--- src/rtl/fifo_wr_scheduler.sv ---
// fifo_wr_scheduler
// Write-side scheduler for the TX FIFO memory. Two requesters share the
// single FIFO write port: the ALU (2*DATA_WIDTH result, written as two bytes,
// LSB first) and the register file (one DATA_WIDTH byte). Arbitration is
// round-robin. The block never strobes winc while wfull is high.
//
// Handshake: a requester raises *_valid with stable data and holds both until
// it sees *_ack. The ack is a one-cycle pulse, asserted only in IDLE in the
// cycle the source is granted; the payload is captured on that clock edge.
//
// Ports:
//   wclk, wrst_n        write-domain clock, asynchronous active-low reset
//   alu_valid/alu_data  ALU request and 2*DATA_WIDTH payload
//   alu_ack             one-cycle accept pulse to the ALU
//   rf_valid/rf_data    RF request and DATA_WIDTH payload
//   rf_ack              one-cycle accept pulse to the RF
//   wfull               FIFO full flag (already in the write domain)
//   winc, wdata         FIFO write strobe and write data
//   busy                high while a transaction is being written
//   dbg_state           current FSM state (0=IDLE, 1=WR_LO, 2=WR_HI)
module fifo_wr_scheduler #(
    parameter int DATA_WIDTH = 8
) (
    input  logic                    wclk,
    input  logic                    wrst_n,
    input  logic                    alu_valid,
    input  logic [2*DATA_WIDTH-1:0] alu_data,
    output logic                    alu_ack,
    input  logic                    rf_valid,
    input  logic [DATA_WIDTH-1:0]   rf_data,
    output logic                    rf_ack,
    input  logic                    wfull,
    output logic                    winc,
    output logic [DATA_WIDTH-1:0]   wdata,
    output logic                    busy,
    output logic [1:0]              dbg_state
);

    typedef enum logic [1:0] {
        IDLE  = 2'd0,
        WR_LO = 2'd1,
        WR_HI = 2'd2
    } state_t;

    state_t                  state_q, state_d;
    logic [2*DATA_WIDTH-1:0] hold_q, hold_d;
    logic                    src_alu_q, src_alu_d;   // 1: current payload is from the ALU
    logic                    last_alu_q, last_alu_d; // 1: ALU had the most recent grant
    logic                    grant_alu, grant_rf;

    // Round-robin: on a tie, the source that did not win last time goes.
    // last_alu resets to 0 (RF), so the ALU wins the first tie.
    assign grant_alu = alu_valid & (~rf_valid | ~last_alu_q);
    assign grant_rf  = rf_valid & ~grant_alu;

    always_ff @(posedge wclk or negedge wrst_n) begin
        if (!wrst_n) begin
            state_q    <= IDLE;
            hold_q     <= '0;
            src_alu_q  <= 1'b0;
            last_alu_q <= 1'b0;
        end else begin
            state_q    <= state_d;
            hold_q     <= hold_d;
            src_alu_q  <= src_alu_d;
            last_alu_q <= last_alu_d;
        end
    end

    always_comb begin
        state_d    = state_q;
        hold_d     = hold_q;
        src_alu_d  = src_alu_q;
        last_alu_d = last_alu_q;
        alu_ack    = 1'b0;
        rf_ack     = 1'b0;
        winc       = 1'b0;
        wdata      = '0;
        case (state_q)
            IDLE: begin
                // Acks are gated by reset so nothing is accepted while the
                // block is held in reset.
                if (grant_alu) begin
                    alu_ack    = wrst_n;
                    hold_d     = alu_data;
                    src_alu_d  = 1'b1;
                    last_alu_d = 1'b1;
                    state_d    = WR_LO;
                end else if (grant_rf) begin
                    rf_ack     = wrst_n;
                    hold_d     = {{DATA_WIDTH{1'b0}}, rf_data};
                    src_alu_d  = 1'b0;
                    last_alu_d = 1'b0;
                    state_d    = WR_LO;
                end
            end
            WR_LO: begin
                wdata = hold_q[DATA_WIDTH-1:0];
                winc  = ~wfull;
                if (!wfull) begin
                    state_d = src_alu_q ? WR_HI : IDLE;
                end
            end
            WR_HI: begin
                wdata = hold_q[2*DATA_WIDTH-1:DATA_WIDTH];
                winc  = ~wfull;
                if (!wfull) begin
                    state_d = IDLE;
                end
            end
            default: begin
                state_d = IDLE;
            end
        endcase
    end

    assign busy      = (state_q != IDLE);
    assign dbg_state = state_q;

endmodule

--- config.mk ---
export PLATFORM = asap7
export DESIGN_NAME = fifo_wr_scheduler
export DESIGN_NICKNAME = d
export VERILOG_FILES = /design/src/rtl/fifo_wr_scheduler.sv
export SDC_FILE = /design/constraint.sdc
export NUM_CORES = 1
export LEC_CHECK = 0
export ABC_CLOCK_PERIOD_IN_PS = 225
export BUFFER_PORTS_ARGS = -buffer_cell BUFx2_ASAP7_75t_R
export CORE_UTILIZATION = 53
export CORNER = BC
export DETAILED_ROUTE_END_ITERATION = 10
export PLACE_DENSITY = 0.85
export SLEW_MARGIN = 5
export SYNTH_ARGS = -nofsm -noshare
export SYNTH_HDL_FRONTEND = slang
export SYNTH_SLANG_ARGS = --single-unit
--- constraint.sdc ---
# times in ps, capacitances in fF
create_clock -name wclk -period 225 [get_ports wclk]
set_input_delay 45 -clock wclk [delete_from_list [all_inputs] [get_ports wclk]]
set_output_delay 45 -clock wclk [all_outputs]
set_load 5 [all_outputs]
[Word level (Yosys, flattened, before mapping)]
Cells that the tools add are included.
Cells by class
  equal/unequal tests: 5
  bitwise operators: 7
  multiplexer cells: 17
  reduce and logical (&&, ||, !) cells: 6
Operators with widths (count)
  16-bit 2-to-1 mux: 2
  8-bit case mux with 2 select lines: 1
  2-bit 2-to-1 mux: 5
  1-bit 2-to-1 mux: 8
  2-bit case mux with 3 select lines: 1
  2-bit inequality test, second input constant: 2
  1-bit NOT: 4
  2-bit nonzero test: 2
  3-bit inequality test, second input constant: 1
  3-bit AND reduction: 1
  1-bit AND: 2
  2-bit by 1-bit equality test with 1-bit output, second input constant: 1
  2-bit equality test, second input constant: 1
  2-bit zero test: 1
  2-bit AND reduction: 1
  2-bit OR reduction: 1
  1-bit OR: 1
Storage, ports and cells
  bits of input ports: 29
  output and inout port bits: 14
  bits in registers: 19
  logic and storage cells: 38

[Logic depth before layout (Yosys ltp)]
Gate-level depths: netlist of run 1.
  depth in word-level cells: 8
  gate-level depth with buffers: 5
  gate-level depth less buffers: 4

[Worst setup path before layout of run 1]
No wires, ideal clock.
  path kind: flip-flop to output port
  start: reg state_q[0], in the netlist dbg_state[0]
  end: out wdata[0]
  buffers on the path: 1
  cell stages (with the launch flop): 5
  arrival time: 146.3 ps
  required time: 180.0 ps
  slack: 33.7 ps
  path through: DFFASRHQNx1 -> INVx1 -> NAND2x1 -> BUFx2 -> OAI22x1
Between the ends
  longest elaborated chain between the ends: 2
  elaborated cells between the ends (all ways): 3
  those cells by class: eq/ne (2); mux (1)
Ends and longest elaborated chain
  start, declared: RTL line 45  | state_t state_q, state_d;
  start signal, assigned: RTL line 63  | state_q <= state_d;
  2-bit equality test or 2-bit by 1-bit equality test with 1-bit output (tied branches): RTL line 79  | case (state_q)
  8-bit case mux with 2 select lines *: RTL line 79
  end, declared: RTL line 34  | output logic [DATA_WIDTH-1:0] wdata,
Every way passes the cells marked *; elsewhere a longest branch is shown, timed or not.

[Final worst setup path of run 1]
  start: reg state_q[1], in the netlist dbg_state[1]
  end: out rf_ack
Between the ends
  longest elaborated chain between the ends: 2
Ends and longest elaborated chain
  2-bit zero test: RTL line 79
  1-bit 2-to-1 mux: RTL line 79
  end, declared: RTL line 31  | output logic rf_ack,
Every way passes these cells.

==> results of run 1 <==
==> power by group through the flow <==
stage,clock [mW],combinational [mW],sequential [mW]
after floorplan,0,0.341,0.262
after global placement,0,0.426,0.262
after detailed placement,0,0.432,0.264
after CTS,0.0897,0.433,0.259
after global routing,0.0941,0.461,0.264
final,0.0887,0.444,0.261
==> flip-flops by register name (all words and copies together) (netlist names) <==
register    cells
hold_q         16
dbg_state       2
last_alu_q      1
==> layout make-up <==
cell class                      count  area, um2  share of cell area
Sequential cell                    19      7.203              0.3506
Multi-Input combinational cell     54      6.561              0.3194
Timing Repair Buffer               50      3.762              0.1831
Tap cell                           38      1.108             0.05394
Tie cell                           19     0.8311             0.04045
Inverter                           14     0.6269             0.03052
Clock buffer                        4     0.4520             0.02200
==> timing repair <==
item,CTS,global route
gates cloned,0,1
hold buffers,0,1
resized for setup,0,4
pin swaps,0,1
setup buffers,0,1
endpoints found under the hold margin,0,1
endpoints found under the setup margin,3,9
==> per-layer routing <==
layer  track usage  vias to the layer above  wire length, um
M1               -                      450                -
M2          0.1417                      609               90
M3          0.1695                       95              171
M4         0.03737                       29               43
M5         0.05316                        0               28
M6               0                        0                0
M7               0                        -                0
==> placed cells by master, fill, tap and decap left out, drive strengths merged <==
master      n
AO32        9
DFFASRHQN  19
INV        14
OR3         1
OAI21       4
OA21        1
TIEHI      19
AOI21       9
AND2        1
OAI22       8
AND4        1
AOI22       8
AND3        1
BUF        54
NAND2      11
==> metrics by stage <==
stage                 util  TNS, ps  instances  setup slack, ps  hold slack (ps)
global placement    0.7330        0        191            43.29            40.49
CTS                 0.7499   -2.400        195           -1.705           0.1698
global route        0.7645        0        198           0.7210            11.27
detailed placement  0.7330        0        191            39.72            40.82
floorplan                -        0        110            33.70            28.10
finish              0.7645        0        198            6.157            13.19
==> kinds of logic after synthesis <==
logic type,Yosys count,synth area share
AO/OA/AOI/OAI,39,0.3393
buffers and inverters,19,0.07715
other,1,0.002967
AND/OR/NAND/NOR,14,0.09199
flip-flops,19,0.4886
==> path summary, 6_finish.rpt <==
kind	start	end	depth (start not counted)
setup / recovery	dbg_state[1]	rf_ack	4
hold / removal	wrst_n	last_alu_q	2
setup reg to reg	dbg_state[1]	hold_q[13]	5
hold reg to reg	hold_q[6]	hold_q[6]	1
max in group asynchronous	wrst_n	hold_q[1]	3
min in group wclk	alu_data[13]	hold_q[13]	2
==> impl_metrics.env, run 1 <==
export IMPL_n_fill_cell=137
export IMPL_worstPathMaxFanout=12
export IMPL_comb_power_share=0.560
export IMPL_power_leakage_nw=8.640
export IMPL_cp_top_family="flip-flops"
export IMPL_grt_pass1_vias=1194
export IMPL_synth_seq_area_share=0.4886
export IMPL_cp_end_kind="output pin"
export IMPL_syn_area_um2=14.74
export IMPL_track_usage=0.08138
export IMPL_cap_viol_max_count=0
export IMPL_worstHoldPathType="primary input to async pin"
export IMPL_p_total_mw=0.7933
export IMPL_cpMaxStageDelayCell="DFFASRHQNx1"
export IMPL_routed_wl_um=333
export IMPL_pwr_share_clk=0.112
export IMPL_die_area_um2=52.90
export IMPL_syn2layout_area_growth_pct=39.37
export IMPL_internal_power_mw=0.4213
export IMPL_placed_area_um2=19.70
export IMPL_drc_errors=0
export IMPL_rows=19
export IMPL_outcome="complete, no violations"
export IMPL_synth_cell_types=18
export IMPL_max_freq_mhz=4569
export IMPL_finClkSkew_ps=2.736
export IMPL_crit_chain="BUFx3 > AND2x4 > AND4x1 > BUFx3"
export IMPL_cp_num_buf_inv=2
export IMPL_cts_tree="done"
export IMPL_p_sw_frac=0.4689
export IMPL_core_area_um2=26.87
export IMPL_num_vias=1183
export IMPL_io_pins=43
export IMPL_clockBufferDepth=2
export IMPL_cpPeakStageDelay_ps=59
export IMPL_p_per_area_mw_per_mm2=38620
export IMPL_slew_viol_final=0
export IMPL_antenna_cells=0
export IMPL_dpl_hpwl_um=257.5
export IMPL_finalInstanceArea_um2=20.54
export IMPL_synth_top_area_share=0.4886
export IMPL_grt_max_degree=19
export IMPL_cts_sinks=19
export IMPL_slew_headroom=0.8364
export IMPL_synth_top_cell_by_area="DFFASRHQNx1"
export IMPL_grt_pass1_wl_um=524
export IMPL_via_per_inst=5.975
export IMPL_start_kind="flip-flop"
export IMPL_required_ps=180
export IMPL_gp_congestion=0.5079
export IMPL_hold_viol_final=0
export IMPL_cts_root_buf="BUFx2"
export IMPL_setup_viol=0
export IMPL_synth_most_common_cell="DFFASRHQNx1"
export IMPL_worst_pin_slew_ps=52.36
export IMPL_insertion_delay_ps=34
export IMPL_die_y_um=7.273
export IMPL_drt_iter0_markers=31
export IMPL_post_route_min_period_ps=218.8
export IMPL_power_switching_mw=0.3720
export IMPL_crit_arrival_ps=174
export IMPL_initial_core_util=0.5485
export IMPL_cts_clk_slew_worst_paths_ps=24
export IMPL_async_flop_share=1.000
export IMPL_synth_commonest_cells="DFFASRHQNx1 (19), INVx1 (14), AO32x1 (9), AOI21x1 (9), NAND2x1 (9)"
export IMPL_syn_area_per_cell_um2=0.1602
export IMPL_cts_htree_levels=1
export IMPL_routedWlPerCell_um=1.682
export IMPL_numCtsBuffers=3
export IMPL_port_buffers=42
export IMPL_ys_seq_elements=19
export IMPL_ir_drop_mv=17.36
export IMPL_critPathKind="flip-flop to output pin"
export IMPL_synth_flop_cell="DFFASRHQNx1"
export IMPL_first_pass_iters=3
export IMPL_r2r_setup_slack_ps=49
export IMPL_rsz0062_at_grt="false"
export IMPL_p_seq_frac=0.329
export IMPL_fin_crit_sh=0.9726
export IMPL_synthTopCellsByArea="DFFASRHQNx1 (49%), AOI22x1 (7.9%), OAI22x1 (7.9%)"
export IMPL_finalNetCount=190
export IMPL_drive_above_1_share=0.3750
export IMPL_grt_ovfl_total=0
export IMPL_die_w_um=7.273
export IMPL_cp_common_cell="BUFx3"
export IMPL_netlist_instances=92
export IMPL_yosysWarnings=1
export IMPL_ant_nets=0
No activity file was read; power rests on OpenSTA's default activity.
==> inputs of run 2 (changes only) <==
CORE_UTILIZATION = 30   (was 53)
PLACE_DENSITY = default   (was 0.85)
==> impl_metrics.env, run 2 (synthesized netlist as in run 1, its figures left out) <==
export IMPL_slew_viol_final=0
export IMPL_insertion_delay_ps=33
export IMPL_syn2layout_area_growth_pct=41.45
export IMPL_rows=25
export IMPL_max_freq_mhz=4679
export IMPL_core_area_um2=47.02
export IMPL_antenna_cells=0
export IMPL_ant_nets=0
export IMPL_cap_viol_max_count=0
export IMPL_worstPathMaxFanout=5
export IMPL_grt_pass1_wl_um=526
export IMPL_grt_max_degree=27
export IMPL_internal_power_mw=0.4248
export IMPL_cp_num_buf_inv=2
export IMPL_required_ps=180
export IMPL_critPathKind="flip-flop to output pin"
export IMPL_first_pass_iters=3
export IMPL_start_kind="flip-flop"
export IMPL_largest_reg_flops=16
export IMPL_worst_pin_slew_ps=70.79
export IMPL_drc_errors=0
export IMPL_die_area_um2=81.16
export IMPL_n_fill_cell=255
export IMPL_setup_viol=0
export IMPL_cts_root_buf="BUFx2"
export IMPL_power_switching_mw=0.3709
export IMPL_routedWlPerCell_um=1.656
export IMPL_gp_congestion=0.4939
export IMPL_die_w_um=9.009
export IMPL_post_route_min_period_ps=213.7
export IMPL_grt_ovfl_total=0
export IMPL_clockBufferDepth=2
export IMPL_finClkSkew_ps=1.791
export IMPL_rsz0062_at_grt="false"
export IMPL_numCtsBuffers=3
export IMPL_power_leakage_nw=8.661
export IMPL_port_buffers=42
export IMPL_num_vias=1208
export IMPL_cp_end_kind="output pin"
export IMPL_hold_viol_final=0
export IMPL_drt_iter0_markers=24
export IMPL_cts_tree="done"
export IMPL_p_per_area_mw_per_mm2=38160
export IMPL_cts_sinks=19
export IMPL_pwr_share_clk=0.110
export IMPL_via_per_inst=5.780
export IMPL_crit_arrival_ps=169
export IMPL_cp_top_family="flip-flops"
export IMPL_cpPeakStageDelay_ps=52
export IMPL_layout_common_cells="BUFx2 (45), DFFASRHQNx1 (19), TIEHIx1 (19)"
export IMPL_fin_crit_sh=0.9498
export IMPL_pre_cts_slack_ps=29.10
export IMPL_crit_chain="INVx1 > NAND2x2 > OAI22x1 > BUFx2"
export IMPL_dpl_hpwl_um=261.3
export IMPL_routed_wl_um=346
export IMPL_cts_htree_levels=1
export IMPL_final_common_cell="BUFx2"
export IMPL_p_sw_frac=0.4661
export IMPL_outcome="complete, no violations"
export IMPL_grt_pass1_vias=1190
export IMPL_comb_power_share=0.563
export IMPL_initial_core_util=0.3135
export IMPL_slew_headroom=0.7788
export IMPL_layout_setup_ws_ps=11.30
export IMPL_worstHoldPathType="primary input to async pin"
export IMPL_drive_above_1_share=0.3648
export IMPL_wl_m4_um=40
export IMPL_track_usage=0.05268
export IMPL_die_y_um=9.009
export IMPL_cts_clk_slew_worst_paths_ps=23
export IMPL_finalNetCount=189
export IMPL_fin_tns_setup_ps=0
export IMPL_p_seq_frac=0.327
export IMPL_io_pins=43
export IMPL_regMostFlops="hold_q"
export IMPL_cpMaxStageDelayCell="DFFASRHQNx1"
export IMPL_routed_top_layer="M5"
export IMPL_drt_m2_wl_um=111
export IMPL_wl_m3_um=170
export IMPL_hold_buffers=0
export IMPL_ir_drop_mv=6.037
## run 2: final timing paths
path / end / startpoint / cells after the start / slack (ps)
hold reg to reg: hold_q[5] / hold_q[5] / 1 / 41
max in group asynchronous: hold_q[8] / wrst_n / 2 / 182
setup reg to reg: hold_q[2] / dbg_state[1] / 6 / 44
hold / removal: last_alu_q / wrst_n / 1 / 3
setup / recovery: wdata[5] / dbg_state[1] / 4 / 11
min in group wclk: hold_q[11] / alu_data[11] / 2 / 23
## run 2: timing repair
item	4_1_cts	5_1_grt
gates resized for setup	1	1
pin swaps	0	1
setup buffers	0	3
cloned	0	1
setup endpoints to repair	9	9
endpoints found under the hold margin	0	0
## run 2: worst register-to-register path, stage by stage, from the launching register on
cell and delay [ps]:
DFFASRHQNx1 52, BUFx3 19, AND2x4 19, OAI21x1 7, BUFx3 38, AOI21x1 21, AOI22x1 13
## run 2: cell type report
cell class | count | area (um2) | area share
sequential | 19 | 7.203 | 0.3455
tap | 50 | 1.458 | 0.06993
tie | 19 | 0.8311 | 0.03986
inverter | 14 | 0.6124 | 0.02937
clock buffer | 4 | 0.4520 | 0.02168
multi-input combinational | 54 | 6.561 | 0.3147
timing repair buffer | 49 | 3.732 | 0.1790
## run 2: routing by layer
layer,up-vias,track usage
M1,448,-
M2,656,0.1014
M3,78,0.1083
M4,26,0.01927
M5,0,0.02890
M6,0,0
M7,-,0
## run 2: power by group through the flow
stage               Combinational [mW]  Clock, mW  Sequential, mW
floorplan                        0.341          0           0.262
global placement                 0.415          0           0.267
detailed placement               0.420          0           0.269
CTS                              0.422     0.0887           0.265
global route                     0.466     0.0917           0.263
finish                           0.448     0.0877           0.260
## run 2: metrics by stage
step / area, um2 / total power, mW / hold WS [ps] / instances / utilization
after floorplan: 15.53 / 0.6024 / 28.10 / 110 / -
after global placement: 19.87 / 0.6825 / 40.61 / 201 / 0.4226
after detailed placement: 19.87 / 0.6889 / 40.91 / 201 / 0.4226
after CTS: 20.38 / 0.7761 / 2.718 / 205 / 0.4335
after global routing: 20.85 / 0.8206 / 2.232 / 209 / 0.4434
final: 20.85 / 0.7957 / 3.314 / 209 / 0.4434
==> inputs of run 3 (changes only) <==
--- a/constraint.sdc
+++ b/constraint.sdc
@@ -4,2 +4,2 @@
 set_output_delay 45 -clock wclk [all_outputs]
-set_load 5 [all_outputs]
+set_load 10 [all_outputs]
==> impl_metrics.env, run 3 (synthesized netlist as in run 1, its figures left out) <==
export IMPL_outcome="complete, no violations"
export IMPL_rsz0062_at_grt="false"
export IMPL_power_switching_mw=0.4612
export IMPL_required_ps=180
export IMPL_die_y_um=9.009
export IMPL_p_per_area_mw_per_mm2=42250
export IMPL_num_vias=1195
export IMPL_drc_errors=0
export IMPL_cap_viol_max_count=0
export IMPL_gp_congestion=0.4979
export IMPL_start_kind="flip-flop"
export IMPL_dpl_hpwl_um=255.6
export IMPL_syn2layout_area_growth_pct=42.14
export IMPL_routedWlPerCell_um=1.635
export IMPL_largest_reg_flops=16
export IMPL_grt_pass1_wl_um=547
export IMPL_critPathKind="flip-flop to output pin"
export IMPL_routed_wl_um=345
export IMPL_die_area_um2=81.16
export IMPL_slew_headroom=0.7850
export IMPL_cts_clk_slew_worst_paths_ps=26
export IMPL_power_leakage_nw=8.778
export IMPL_cts_sinks=19
export IMPL_clockBufferDepth=2
export IMPL_track_usage=0.05534
export IMPL_antenna_cells=0
export IMPL_io_pins=43
export IMPL_fin_crit_sh=0.9723
export IMPL_cp_end_kind="output pin"
export IMPL_worstHoldPathType="primary input to async pin"
export IMPL_insertion_delay_ps=34
export IMPL_p_sw_frac=0.5210
export IMPL_port_buffers=42
export IMPL_via_per_inst=5.664
export IMPL_drt_iter0_markers=15
export IMPL_core_area_um2=47.02
export IMPL_ir_drop_mv=4.860
export IMPL_finClkSkew_ps=3.294
export IMPL_cts_htree_levels=1
export IMPL_p_seq_frac=0.292
export IMPL_ff2ff_path_depth=5
export IMPL_crit_arrival_ps=174
export IMPL_first_pass_iters=3
export IMPL_pwr_share_clk=0.100
export IMPL_use_m2=0.1095
export IMPL_finalNetCount=191
export IMPL_r2r_setup_slack_ps=45
export IMPL_rows=25
export IMPL_numCtsBuffers=3
export IMPL_grt_ovfl_total=0
export IMPL_max_freq_mhz=4571
export IMPL_drive_above_1_share=0.3727
export IMPL_worstPathMaxFanout=12
export IMPL_hold_viol_final=0
export IMPL_slew_viol_final=0
export IMPL_die_w_um=9.009
export IMPL_regMostFlops="hold_q"
export IMPL_fin_hold_ws_ps=12.74
export IMPL_grt_max_degree=27
export IMPL_reg2reg_from="dbg_state[0]"
export IMPL_initial_core_util=0.3135
export IMPL_final_common_cell="BUFx2"
export IMPL_comb_power_share=0.608
export IMPL_m4_usage=0.01771
export IMPL_internal_power_mw=0.4240
export IMPL_n_fill_cell=248
export IMPL_worst_pin_slew_ps=68.81
export IMPL_cts_tree="done"
export IMPL_use_m3=0.1083
export IMPL_fin_tns_setup_ps=0
export IMPL_setup_viol=0
export IMPL_busiest_layer="M2"
export IMPL_r2r_end="hold_q[10]"
export IMPL_ant_nets=0
export IMPL_cts_root_buf="BUFx2"
export IMPL_grt_pass1_vias=1238
export IMPL_layout_common_cells="BUFx2 (46), DFFASRHQNx1 (19), TIEHIx1 (19)"
export IMPL_post_route_min_period_ps=218.8
==> run 3: timing repair <==
| item | in CTS | in global routing |
|---|---|---|
| hold buffers | 0 | 1 |
| endpoints found under the hold margin | 0 | 1 |
| resized for setup | 2 | 0 |
| setup buffers | 3 | 0 |
| endpoints found under the setup margin | 9 | 0 |
==> run 3: worst max-delay path, stage by stage, from the launching register on <==
cell	delay [ps]
DFFASRHQNx1	46
BUFx3	21
AND2x4	22
AND4x1	23
BUFx2	26
==> run 3: metrics by stage <==
stage	utilization	power [mW]	setup slack [ps]	cell area, um2	instances
2_1_floorplan	-	0.6941	5.035	15.53	110
3_3_place_gp	0.4245	0.7797	36.21	19.96	202
3_5_place_dp	0.4245	0.7848	33.28	19.96	202
4_1_cts	0.4440	0.8876	5.413	20.88	210
5_1_grt	0.4456	0.9120	0.04177	20.95	211
6_report	0.4456	0.8853	6.232	20.95	211
==> run 3: layout make-up <==
| cell class | count | area [um2] | share of cell area |
|---|---|---|---|
| sequential | 19 | 7.203 | 0.3438 |
| multi-input combinational | 54 | 6.561 | 0.3132 |
| timing repair buffer | 51 | 3.835 | 0.1830 |
| tap | 50 | 1.458 | 0.06959 |
| tie | 19 | 0.8311 | 0.03967 |
| inverter | 14 | 0.6124 | 0.02923 |
| clock buffer | 4 | 0.4520 | 0.02157 |
==> run 3: power by group through the flow <==
stage               clock (mW)  sequential [mW]  combinational [mW]
floorplan                    0            0.262               0.433
global placement             0            0.263               0.517
detailed placement           0            0.265               0.520
CTS                     0.0894            0.259               0.540
global route            0.0930            0.262               0.557
finish                  0.0887            0.259               0.538
==> run 3: how the worst max path moves through the flow <==
stage                  from  endpoint  slack [ps]  cells past startpoint
6_report       dbg_state[0]    rf_ack           6                      4
5_1_grt        dbg_state[1]  wdata[5]        0.04                      4
4_1_cts        dbg_state[0]    rf_ack           5                      4
3_5_place_dp   dbg_state[1]  wdata[6]          33                      3
3_3_place_gp   dbg_state[1]  wdata[6]          36                      3
2_1_floorplan  dbg_state[0]  wdata[0]           5                      4
==> run 3: per-layer routing <==
| metal | share of wire | routed length [um] |
|---|---|---|
| M3 | 0.45 | 155 |
| M6 | 0 | 0 |
| M7 | 0 | 0 |
| M5 | 0.093 | 32 |
| M2 | 0.33 | 114 |
| M4 | 0.12 | 43 |
